**src/rtl/bnn_pkg.sv**
```systemverilog
// ---------------------------------------------------------------------------
// bnn_pkg
//   Shared definitions for the binary-neuron datapath:
//     - state_t    : neuron stage states (ACCUM collects beats, RESULT holds
//                    the finished activation until the consumer takes it)
//     - clog2      : constant-evaluable ceil(log2(v)) used for width derivation
//     - BNN_*      : default geometry and threshold, plus derived widths
// ---------------------------------------------------------------------------
package bnn_pkg;

    typedef enum logic {
        ACCUM  = 1'b0,
        RESULT = 1'b1
    } state_t;

    // ceil(log2(v)); returns 0 for v <= 1.
    function automatic int clog2(input int v);
        int r;
        r = 0;
        while ((1 << r) < v) begin
            r = r + 1;
        end
        return r;
    endfunction

    localparam int BNN_IN_W        = 8;
    localparam int BNN_N_BEATS     = 4;
    localparam int BNN_THR_DEFAULT = 16;

    // Popcount of a full vector ranges 0..IN_W*N_BEATS inclusive.
    localparam int BNN_CNT_W = clog2(BNN_IN_W * BNN_N_BEATS + 1);
    localparam int BNN_AW    = clog2(BNN_N_BEATS);

endpackage

```
**src/rtl/bnn_popcount.sv**
```systemverilog
// ---------------------------------------------------------------------------
// bnn_popcount
//   Purely combinational population count of a W-bit word.
//   Ports:
//     din    in   W     word to count
//     count  out  PW    number of 1 bits in din (PW = clog2(W+1))
// ---------------------------------------------------------------------------
module bnn_popcount
    import bnn_pkg::*;
#(
    parameter int W  = 8,
    parameter int PW = clog2(W + 1)
) (
    input  logic [W-1:0]  din,
    output logic [PW-1:0] count
);

    always_comb begin
        count = '0;
        for (int i = 0; i < W; i++) begin
            count = count + PW'(din[i]);
        end
    end

endmodule

```
**src/rtl/bnn_xnor_neuron.sv**
```systemverilog
// ---------------------------------------------------------------------------
// bnn_xnor_neuron
//   Binary neuron stage. An activation vector arrives as N_BEATS serial beats
//   of IN_W bits (valid/ready). Each beat is XNORed with its stored weight
//   word and the popcount is accumulated. After the last beat the total is
//   compared with a programmable threshold and one activation bit plus the
//   raw popcount are presented (valid/ready) and held until accepted.
//
//   Ports:
//     clk        in   1      system clock, rising edge
//     rst        in   1      synchronous reset, active-high
//     cfg_w_we   in   1      weight write strobe (only taken in ACCUM at beat 0)
//     cfg_addr   in   AW     weight word index (beat number)
//     cfg_data   in   IN_W   weight word, 1 = +1, 0 = -1
//     cfg_t_we   in   1      threshold write strobe (always taken)
//     cfg_thr    in   CNT_W  threshold value
//     in_valid   in   1      input beat valid
//     in_data    in   IN_W   input activation bits
//     in_last    in   1      producer's end-of-vector marker (checked only)
//     in_ready   out  1      stage can accept a beat
//     out_valid  out  1      result valid
//     out_ready  in   1      consumer accepts result
//     out_bit    out  1      1 iff popcount >= threshold
//     out_pop    out  CNT_W  XNOR popcount of the full vector
//     err        out  1      sticky framing error
//
//   Build option: define BNN_FRAME_CHECK_EN to enable the in_last framing
//   checker driving err. Without it in_last is ignored and err is 0.
//   Framing always follows the internal beat count, never in_last.
// ---------------------------------------------------------------------------
module bnn_xnor_neuron
    import bnn_pkg::*;
#(
    parameter int IN_W        = BNN_IN_W,
    parameter int N_BEATS     = BNN_N_BEATS,
    parameter int THR_DEFAULT = BNN_THR_DEFAULT,
    parameter int CNT_W       = clog2(IN_W * N_BEATS + 1),
    parameter int AW          = clog2(N_BEATS)
) (
    input  logic             clk,
    input  logic             rst,
    input  logic             cfg_w_we,
    input  logic [AW-1:0]    cfg_addr,
    input  logic [IN_W-1:0]  cfg_data,
    input  logic             cfg_t_we,
    input  logic [CNT_W-1:0] cfg_thr,
    input  logic             in_valid,
    input  logic [IN_W-1:0]  in_data,
    input  logic             in_last,
    output logic             in_ready,
    output logic             out_valid,
    input  logic             out_ready,
    output logic             out_bit,
    output logic [CNT_W-1:0] out_pop,
    output logic             err
);

    localparam int PW = clog2(IN_W + 1);
    localparam logic [AW-1:0] LAST_BEAT = AW'(N_BEATS - 1);

    state_t                        state_reg;
    logic [AW-1:0]                 beat_reg;
    logic [CNT_W-1:0]              acc_reg;
    logic [CNT_W-1:0]              thr_reg;
    logic                          out_valid_reg;
    logic                          out_bit_reg;
    logic [CNT_W-1:0]              out_pop_reg;
    logic [N_BEATS-1:0][IN_W-1:0]  w_reg;

    logic                          accept;
    logic                          final_beat;
    logic                          w_wr_open;
    logic [N_BEATS-1:0]            w_we;
    logic [IN_W-1:0]               xnor_word;
    logic [PW-1:0]                 beat_pop;
    logic [CNT_W-1:0]              acc_sum;

    assign in_ready   = (state_reg == ACCUM);
    assign accept     = in_valid && in_ready;
    assign final_beat = (beat_reg == LAST_BEAT);

    // Weights may only change between vectors so a vector never mixes old
    // and new weight words. A write coincident with the first accepted beat
    // lands after that beat has read the old word.
    assign w_wr_open  = (state_reg == ACCUM) && (beat_reg == '0);

    generate
        for (genvar gi = 0; gi < N_BEATS; gi++) begin : g_w_we
            assign w_we[gi] = cfg_w_we && w_wr_open && (cfg_addr == AW'(gi));
        end
    endgenerate

    always_ff @(posedge clk) begin
        if (rst) begin
            w_reg <= '0;
        end else begin
            for (int i = 0; i < N_BEATS; i++) begin
                if (w_we[i]) begin
                    w_reg[i] <= cfg_data;
                end
            end
        end
    end

    // XNOR counts agreements between activation and weight (+1*+1, -1*-1).
    assign xnor_word = ~(in_data ^ w_reg[beat_reg]);

    bnn_popcount #(
        .W  (IN_W),
        .PW (PW)
    ) u_popcount (
        .din   (xnor_word),
        .count (beat_pop)
    );

    // Cannot overflow: the sum is bounded by IN_W*N_BEATS.
    assign acc_sum = acc_reg + CNT_W'(beat_pop);

    always_ff @(posedge clk) begin
        if (rst) begin
            state_reg     <= ACCUM;
            beat_reg      <= '0;
            acc_reg       <= '0;
            thr_reg       <= CNT_W'(THR_DEFAULT);
            out_valid_reg <= 1'b0;
            out_bit_reg   <= 1'b0;
            out_pop_reg   <= '0;
        end else begin
            // The compare below reads thr_reg before this update takes
            // effect, so a coincident threshold write only affects later
            // vectors.
            if (cfg_t_we) begin
                thr_reg <= cfg_thr;
            end

            case (state_reg)
                ACCUM: begin
                    if (accept) begin
                        acc_reg <= acc_sum;
                        if (final_beat) begin
                            beat_reg      <= '0;
                            state_reg     <= RESULT;
                            out_valid_reg <= 1'b1;
                            out_pop_reg   <= acc_sum;
                            out_bit_reg   <= (acc_sum >= thr_reg);
                        end else begin
                            beat_reg <= beat_reg + AW'(1);
                        end
                    end
                end
                RESULT: begin
                    if (out_ready) begin
                        out_valid_reg <= 1'b0;
                        acc_reg       <= '0;
                        beat_reg      <= '0;
                        state_reg     <= ACCUM;
                    end
                end
                default: begin
                    state_reg <= ACCUM;
                end
            endcase
        end
    end

    assign out_valid = out_valid_reg;
    assign out_bit   = out_bit_reg;
    assign out_pop   = out_pop_reg;

`ifdef BNN_FRAME_CHECK_EN
    logic err_reg;

    // in_last must be asserted on exactly the final beat of each vector.
    always_ff @(posedge clk) begin
        if (rst) begin
            err_reg <= 1'b0;
        end else if (accept && (in_last != final_beat)) begin
            err_reg <= 1'b1;
        end
    end

    assign err = err_reg;
`else
    wire unused_in_last;
    assign unused_in_last = in_last;
    assign err = 1'b0;
`endif

endmodule

```
**config.mk**
```make
export PLATFORM = ihp-sg13g2
export DESIGN_NAME = bnn_xnor_neuron
export DESIGN_NICKNAME = d
export VERILOG_FILES = /design/src/rtl/bnn_pkg.sv /design/src/rtl/bnn_popcount.sv /design/src/rtl/bnn_xnor_neuron.sv
export SDC_FILE = /design/constraint.sdc
export NUM_CORES = 1
export LEC_CHECK = 0
export CAP_MARGIN = 20
export CORE_MARGIN = 20
export CORE_UTILIZATION = 34
export DETAILED_ROUTE_END_ITERATION = 16
export DONT_BUFFER_PORTS = 1
export PLACE_DENSITY = 0.61
export REMOVE_ABC_BUFFERS = 1
export SLEW_MARGIN = 20
export SYNTH_ARGS = -nofsm -noshare
export SYNTH_HDL_FRONTEND = slang
export SYNTH_SLANG_ARGS = --single-unit
```
**constraint.sdc**
```tcl
create_clock -name clk -period 3.5 [get_ports clk]
set_clock_uncertainty 0.2 [all_clocks]
set_input_delay 0.525 -clock clk [delete_from_list [all_inputs] [get_ports clk]]
set_output_delay 0.525 -clock clk [all_outputs]
set_load 0.01 [all_outputs]
```
==> impl_metrics.yaml, run 1 <==
detailed_routing:
  first_iter_violations: 142
  wl_metal2_um: 7350
  drc: 0
  drt_pass1_iterations: 4
  wl_um: 12600
  via_count: 3105
  drtAntennaViolNets: 0
  via_per_inst: 6.27
  wl_metal4_um: 274
  wl_per_cell_um: 25.4
  metal3WireLength_um: 4960
layout:
  largest_reg_flops: 32
  fin_nets: 527
  area_growth_pct: 6.37
  n_antenna_cell: 0
  layout-drive-gt1-share_pct: 3.03
critical_path:
  cp_max_fo: 8
  timing.rr.end: "out_bit$_SDFFE_PP0P_"
  r2r_slack_ps: 280
  timing.rr.start: "beat_reg[1]$_SDFFE_PP0P_"
  worstPathArrival_ps: 3060
  worst_setup_path_start_kind: "flop"
  path_class: "flop to flop"
  crit_required_ps: 3340
  ff2ff_path_depth: 15
  critPathCaptureType: "flop"
min_path:
  holdPathStages: 2
  hp-class: "flop to flop"
  hold_end: "w_reg[30]$_SDFFE_PP0P_"
  min-delay-start: "w_reg[30]$_SDFFE_PP0P_"
logic_synthesis:
  yosysTopAreaCell: "dfrbpq_1"
  syn_inst: 447
  synth_top_area_share_pct: 40.1
  ys_seq_elements: 55
  ys_warn_count: 1
  syn_area_um2: 6730
  synth_seq_area_share_pct: 40.1
  synthTopCellsByArea: "dfrbpq_1 (40%), nand2_1 (9.0%), a21oi_1 (7.0%)"
  synth_cell_types: 36
  synth.avg_cell_area_um2: 15.0
sta:
  fin_ws_ps: 285
  finalSetupTns_ps: 0
  period_minus_slack_ps: 3220
  drv_fanout: 0
  relSlewSlack_pct: 74.4
  finalSetupViolations: 0
  rsz0062_at_grt: "no"
  fmax_mhz: 311
  max_slew.worst_pin.slew_ps: 642
  period_share_pct: 91.9
  hold_viol: 0
  slew_viol_final: 0
grt:
  grt_max_degree: 52
  antenna_found_initial: 0
  grt_pass1_wl_um: 20200
  grt_pass1_vias: 3119
  grt.total_usage_pct: 5.25
  grt_overflow: 0
clock_tree:
  cts_buffers: 9
  cts_sinks: 55
  root_buffer: "buf_8"
  cts_max_level: 3
  postCtsHoldBufs: 0
  clock_latency_ps: 180
  cts_tree: "built"
  cts_max_path_buffers: 2
  clk_pin_slew_worst_paths_ps: 30
floorplan:
  pin_count: 41
  num_rows: 36
  die-area_um2: 32600
  tap_cells: 0
  dieWidth_um: 181
  coreArea_um2: 19100
  die_y_um: 181
  initial_utilization_pct: 35.3
pwr:
  p_leak_nw: 763
  ir_drop_mv: 1.60
  power_density_nw_per_um2: 228
placement:
  hpwl_um: 9650
  pre_cts_slack_ps: 229
  portBuffers: 0
  gp_congestion: 0.485
job:
  drv_cap: 0
outcome:
  status: "completed"
## layout by cell type, fill, tap and decap left out, types with 4 or more instances in the layout
cell type  Yosys  layout
a21o_1         9       9
a21oi_1       52      52
a221oi_1       9       9
a22oi_1       12      12
and2_1        15      15
and3_1         4       4
and4_1         6       6
buf_1         26      17
buf_8          3       9
dfrbpq_1      55      54
inv_1         14      15
mux2_1        11      11
mux4_1         8       8
nand2_1       83      83
nand2b_1      20      20
nand3_1        6       6
nand3b_1       6       6
nand4_1        6       6
nor2_1        20      20
nor3_1         6       6
nor4_1         7       7
o21ai_1       21      21
or2_1          7       7
tiehi          1      55
xnor2_1       17      17
xor2_1        10      10
## critical path: stages (launching register included)
cell,delay [ps]
dfrbpq_1,290
buf_2,220
mux4_1,210
xor2_1,220
xnor2_1,220
xor2_1,230
xor2_1,190
a21oi_2,140
xnor2_1,150
a221oi_1,230
a21oi_1,140
a221oi_1,260
or3_1,170
nand3_1,90
a22oi_1,100
a221oi_1,50
## kinds of logic after synthesis
| group | after synthesis | synth area share, % |
|---|---|---|
| mux | 19 | 7.50 |
| simple gates | 191 | 24.7 |
| flops | 55 | 40.1 |
| buf+inv | 48 | 5.83 |
| compound gates | 105 | 15.9 |
| xor+xnor | 27 | 5.83 |
| other cells | 2 | 0.216 |
## synth_stat cells
library cell  instances
nand2_1              83
dfrbpq_1             55
a21oi_1              52
buf_1                26
o21ai_1              21
nand2b_1             20
nor2_1               20
xnor2_1              17
and2_1               15
inv_1                14
a22oi_1              12
mux2_1               11
xor2_1               10
a21o_1                9
a221oi_1              9
mux4_1                8
nor4_1                7
or2_1                 7
and4_1                6
nand3_1               6
nand3b_1              6
nand4_1               6
nor3_1                6
and3_1                4
buf_2                 3
buf_8                 3
buf_4                 2
a21o_2                1
a21oi_2               1
nand2_2               1
nor2b_1               1
nor4_2                1
or3_1                 1
or4_1                 1
tiehi                 1
tielo                 1
## per-stage QoR
step	area (µm²)	utilization, %	total power [W]	hold WS [ps]	cells
final	7150	37.5	0.00163	93.1	495
after floorplan	6800	-	0.00121	70.7	467
after global routing	7150	37.5	0.00171	120	495
after global placement	6910	36.2	0.00128	85.6	482
after CTS	7130	37.4	0.00164	101	492
after detailed placement	6910	36.2	0.00129	92.4	482
## repair_timing
item / CTS / global route
setup buffers: 0 / 3
resized for setup: 0 / 1
endpoints found under the setup margin: 0 / 1
## cell type report
type / instances / area, µm²
clock buffers: 9 / 212
tie cells: 56 / 406
multi-input cells: 342 / 3630
flip-flops and latches: 55 / 2700
repair buffers: 18 / 132
clock inverters: 1 / 5.44
inverters: 14 / 76.2
fillers: 1244 / 11900
## metal layers
layer / global-route usage (%) / part of all wire [%]
Metal2: 14.4 / 58
Metal3: 7.47 / 39
Metal4: 0 / 2.2
Metal5: 0 / 0
## power breakdown
group / switching [W] / total (W) / internal (W)
logic: 0.000220 / 0.000373 / 0.000153
registers: 0.0000267 / 0.000917 / 0.000890
clock network: 0.000152 / 0.000343 / 0.000190
total: 0.000399 / 0.00163 / 0.00123
## worst max path at each step
stage,startpoint,endpoint,cells after the start
finish,beat_reg[1]$_SDFFE_PP0P_,out_bit$_SDFFE_PP0P_,15
global route,beat_reg[1]$_SDFFE_PP0P_,out_bit$_SDFFE_PP0P_,16
CTS,beat_reg[0]$_SDFFE_PP0P_,out_bit$_SDFFE_PP0P_,14
detailed placement,beat_reg[0]$_SDFFE_PP0P_,out_bit$_SDFFE_PP0P_,14
global placement,beat_reg[0]$_SDFFE_PP0P_,out_bit$_SDFFE_PP0P_,14
floorplan,beat_reg[0]$_SDFFE_PP0P_,out_bit$_SDFFE_PP0P_,14
Power figures use the tool's default switching activity.
==> run 2, diff against run 1 <==
CTS_CLUSTER_DIAMETER = 120   (was not set)
PLACE_DENSITY = not set   (was 0.61)
PLACE_DENSITY_LB_ADDON = 0.05   (was not set)
clock period = 2.8 ns   (was 3.5 ns; I/O delays follow)
==> impl_metrics.yaml, run 2 (synthesis gave the netlist of run 1 again) <==
outcome:
  status: "complete, but fails checks"
  violations: "setup timing"
detailed_routing:
  drc: 0
  drtAntennaViolNets: 0
  wl_per_cell_um: 23.6
  wl_metal4_um: 210
  drt_pass1_iterations: 4
  metal3WireLength_um: 6730
  via_per_inst: 5.72
  via_count: 3332
  wl_metal2_um: 6830
  first_iter_violations: 131
  wl_um: 13800
critical_path:
  cpPeakStageDelay_ps: 260
  cp_max_fo: 8
  crit_required_ps: 2640
  crit_slowest_cell: "mux4_1"
  path_cells: "buf_8 > mux4_1 > xor2_1 > buf_8 > xnor2_1 > xor2_1 > xor2_1 > a21o_2 > buf_1 > and3_1 > nor4_2 > a21o_1 > a221oi_1 > buf_2 > a221oi_1 > a22oi_1 > a221oi_1"
  r2r_slack_ps: -20
  worst_setup_path_start_kind: "flop"
  path_class: "flop to flop"
  critPathCaptureType: "flop"
  worstPathArrival_ps: 2650
placement:
  place_area_um2: 7470
  hpwl_um: 10500
  pre_cts_slack_ps: -151
  portBuffers: 0
  placedCellCount: 550
  gp_congestion: 0.497
grt:
  antenna_found_initial: 0
  grt_max_degree: 52
  grt.total_usage_pct: 5.93
  grt_pass1_vias: 3499
  grt_pass1_wl_um: 22300
  grt_overflow: 0
clock_tree:
  clk_pin_slew_worst_paths_ps: 30
  postCtsHoldBufs: 0
  cts_buffers: 9
  cts_max_level: 3
  cts_sinks: 55
  cts_tree: "built"
  clock_latency_ps: 180
  root_buffer: "buf_8"
  cts_max_path_buffers: 2
sta:
  relSlewSlack_pct: 81.2
  drv_fanout: 0
  fin_ws_ps: -16.6
  rsz0062_at_grt: "yes"
  finalSetupViolations: 1
  hold_viol: 0
  fmax_mhz: 355
  period_minus_slack_ps: 2820
  period_share_pct: 101
  max_slew.worst_pin.slew_ps: 472
  slew_viol_final: 0
  finalSetupTns_ps: -16.6
layout:
  final_util_pct: 41.8
  final_cell_area_um2: 7960
  layoutNonFillerInstCount: 583
  fin_nets: 615
  n_antenna_cell: 0
  area_growth_pct: 18.4
  final_common_cell: "buf_1"
  layout-drive-gt1-share_pct: 8.75
  fill_cells: 1238
  largest_reg_flops: 32
  final_cell_mix: "buf_1 (82), nand2_1 (79), tiehi (55), dfrbpq_1 (53), a21oi_1 (51)"
floorplan:
  dieWidth_um: 181
  num_rows: 36
  pin_count: 41
  tap_cells: 0
  coreArea_um2: 19100
  die_y_um: 181
  initial_utilization_pct: 35.3
  die-area_um2: 32600
pwr:
  p_leak_nw: 714
  power_density_nw_per_um2: 279
  ir_drop_mv: 15.8
min_path:
  hp-class: "flop to flop"
job:
  drv_cap: 0
run 2: changes by cell type in the layout (fill, tap and decap cells not counted), sizes merged:
cell,delta
buf,+88
run 2: area by class of cell:
type / instances / area (µm²) / share of cell area [%]
Tie cell: 56 / 406 / 5.10
Inverter: 14 / 76.2 / 0.957
Clock inverter: 1 / 5.44 / 0.0684
Sequential cell: 55 / 2700 / 33.9
Multi-Input combinational cell: 342 / 3680 / 46.2
Timing Repair Buffer: 106 / 885 / 11.1
Clock buffer: 9 / 212 / 2.67
run 2: path summary, 6_finish.rpt:
kind / cells past startpoint / startpoint / to
max: 17 / beat_reg[0]$_SDFFE_PP0P_ / out_bit$_SDFFE_PP0P_
min: 2 / w_reg[13]$_SDFFE_PP0P_ / w_reg[13]$_SDFFE_PP0P_
max reg2reg: 17 / beat_reg[0]$_SDFFE_PP0P_ / out_bit$_SDFFE_PP0P_
min reg2reg: 2 / w_reg[13]$_SDFFE_PP0P_ / w_reg[13]$_SDFFE_PP0P_
run 2: timing repair:
| action | in CTS | in global routing |
|---|---|---|
| resized for setup | 9 | 16 |
| endpoints found under the setup margin | 7 | 9 |
| pin swaps | 23 | 41 |
| setup buffers | 19 | 14 |
run 2: metrics by stage:
step / hold WS [ps] / total power (W)
final: 92.8 / 0.00222
after global routing: 112 / 0.00235
after CTS: 98.6 / 0.00221
after detailed placement: 89.5 / 0.00172
after global placement: 82.8 / 0.00172
after floorplan: 70.7 / 0.00151
run 2: layer usage:
metal   global-route usage [%]  share of wire [%]  up-vias
Metal1                       -                  -     1822
Metal2                    13.6                 50     1477
Metal3                    10.4                 49       33
Metal4                       0                1.5        0
Metal5                       0                  0        -
run 2: worst max-delay path: cells and delay by family (launching register included):
kind	cells	cell delay, ps
compound gates	6	790
xor+xnor	4	590
buf+inv	4	380
mux	1	260
simple gates	2	250
flops	1	200
run 2: report_power, final:
part / total [W] / switching [W] / internal [W]
combinational: 0.000641 / 0.000323 / 0.000318
clock: 0.000436 / 0.000197 / 0.000238
sequential: 0.00114 / 0.0000312 / 0.00111
==> run 3, diff against run 2 <==
PLACE_DENSITY = 0.59   (was not set)
PLACE_DENSITY_LB_ADDON = not set   (was 0.05)
RECOVER_POWER = 50   (was not set)
==> impl_metrics.yaml, run 3 (synthesis gave the netlist of run 1 again) <==
sta:
  slew_viol_final: 0
  finalSetupViolations: 1
  fmax_mhz: 357
  hold_viol: 0
  rsz0062_at_grt: "yes"
  drv_fanout: 0
  relSlewSlack_pct: 80.6
  period_share_pct: 100
  fin_ws_ps: -0.715
  period_minus_slack_ps: 2800
  max_slew.worst_pin.slew_ps: 487
layout:
  final_cell_mix: "nand2_1 (81), buf_1 (59), tiehi (55), dfrbpq_1 (53), a21oi_1 (51)"
  final_common_cell: "nand2_1"
  layout-drive-gt1-share_pct: 7.39
  n_antenna_cell: 0
  fin_nets: 587
  final_util_pct: 40.5
  area_growth_pct: 14.8
  largest_reg_flops: 32
grt:
  grt_max_degree: 52
  grt_overflow: 0
  grt_pass1_wl_um: 20400
  grt_pass1_vias: 3255
  antenna_found_initial: 0
  grt.total_usage_pct: 5.31
pwr:
  power.total_w: 0.00217
  power_density_nw_per_um2: 281
  p_leak_nw: 730
  ir_drop_mv: 2.80
critical_path:
  cp_max_fo: 8
  path_cells: "buf_8 > buf_4 > mux4_1 > xnor2_1 > buf_1 > buf_1 > a221oi_1 > nand4_1 > nand2_2 > buf_2 > nor3_1 > nor4_2 > a21o_1 > a221oi_1 > buf_1 > a221oi_1 > a22oi_1 > a221oi_1"
  path_delay_family: "compound AO/OA/AOI/OAI gates"
  path_class: "flop to flop"
  crit_required_ps: 2640
  crit_slowest_cell: "dfrbpq_2"
  crit_top_cell: "a221oi_1"
  worstPathArrival_ps: 2640
  critPathCaptureType: "flop"
  cpPeakStageDelay_ps: 220
  cp_num_buf_inv: 6
  worst_setup_path_start_kind: "flop"
placement:
  gp_congestion: 0.473
  hpwl_um: 10100
  portBuffers: 0
detailed_routing:
  wl_metal2_um: 7280
  drt_pass1_iterations: 4
  metal3WireLength_um: 5400
  wl_metal4_um: 150
  drtAntennaViolNets: 0
  wl_um: 12800
  drc: 0
  via_per_inst: 5.87
  first_iter_violations: 101
  via_count: 3260
  wl_per_cell_um: 23.1
floorplan:
  die_y_um: 181
  dieWidth_um: 181
  pin_count: 41
  num_rows: 36
  die-area_um2: 32600
  initial_utilization_pct: 35.3
  tap_cells: 0
  coreArea_um2: 19100
outcome:
  status: "complete, but fails checks"
  violations: "setup timing"
clock_tree:
  root_buffer: "buf_8"
  clock_latency_ps: 180
  cts_tree: "built"
  cts_sinks: 55
  cts_max_level: 3
  cts_buffers: 9
  clk_pin_slew_worst_paths_ps: 30
  cts_max_path_buffers: 2
job:
  drv_cap: 0
min_path:
  hp-class: "flop to flop"
-- run 3: worst reg2reg max path: stages (launching register included) --
cell,delay [ps]
dfrbpq_2,220
buf_8,100
buf_4,120
mux4_1,200
xnor2_1,160
buf_1,110
buf_1,90
a221oi_1,170
nand4_1,170
nand2_2,110
buf_2,120
nor3_1,50
nor4_2,160
a21o_1,150
a221oi_1,90
buf_1,110
a221oi_1,150
a22oi_1,100
a221oi_1,90
-- run 3: layer usage --
layer / share of wire, % / up-vias / global-route usage (%)
Metal4: 1.2 / 0 / 0
Metal2: 57 / 1463 / 13.8
Metal5: 0 / - / 0
Metal1: - / 1760 / -
Metal3: 42 / 37 / 8.12
-- run 3: final timing paths --
kind / startpoint / depth (start not counted) / end / slack [ps]
setup reg to reg: beat_reg[1]$_SDFFE_PP0P_ / 18 / out_bit$_SDFFE_PP0P_ / -0.7
setup / recovery: beat_reg[1]$_SDFFE_PP0P_ / 18 / out_bit$_SDFFE_PP0P_ / -0.7
hold / removal: w_reg[13]$_SDFFE_PP0P_ / 2 / w_reg[13]$_SDFFE_PP0P_ / 90
hold reg to reg: w_reg[13]$_SDFFE_PP0P_ / 2 / w_reg[13]$_SDFFE_PP0P_ / 90
-- run 3: per-stage QoR --
stage | setup WS, ps | hold slack (ps) | area (µm²) | instances | setup TNS [ps]
5_1_grt | -190 | 104 | 7720 | 555 | -940
6_report | -0.715 | 92.3 | 7720 | 555 | -0.715
3_5_place_dp | -106 | 87.4 | 7360 | 536 | -383
4_1_cts | 0.791 | 96.2 | 7620 | 550 | 0
3_3_place_gp | -54.6 | 81.7 | 7360 | 536 | -89.0
2_1_floorplan | -338 | 70.7 | 6800 | 467 | -1180
-- run 3: what timing repair did --
action                                 CTS  global route
endpoints found under the hold margin    0             0
setup buffers                            4             6
hold buffers                             0             0
pin swaps                                7            27
setup endpoints to repair                7             9
gates cloned                             0             0
gates resized for setup                  4            15
-- run 3: area by class of cell --
type / instances / area [µm²]
fillers: 1237 / 11400
multi-input cells: 342 / 3650
flip-flops and latches: 55 / 2700
repair buffers: 78 / 670
tie cells: 56 / 406
clock buffers: 9 / 212
inverters: 14 / 76.2
clock inverters: 1 / 5.44
-- run 3: power breakdown --
part           internal, W  switching [W]
registers          0.00111      0.0000313
logic             0.000290       0.000313
clock network     0.000238       0.000188
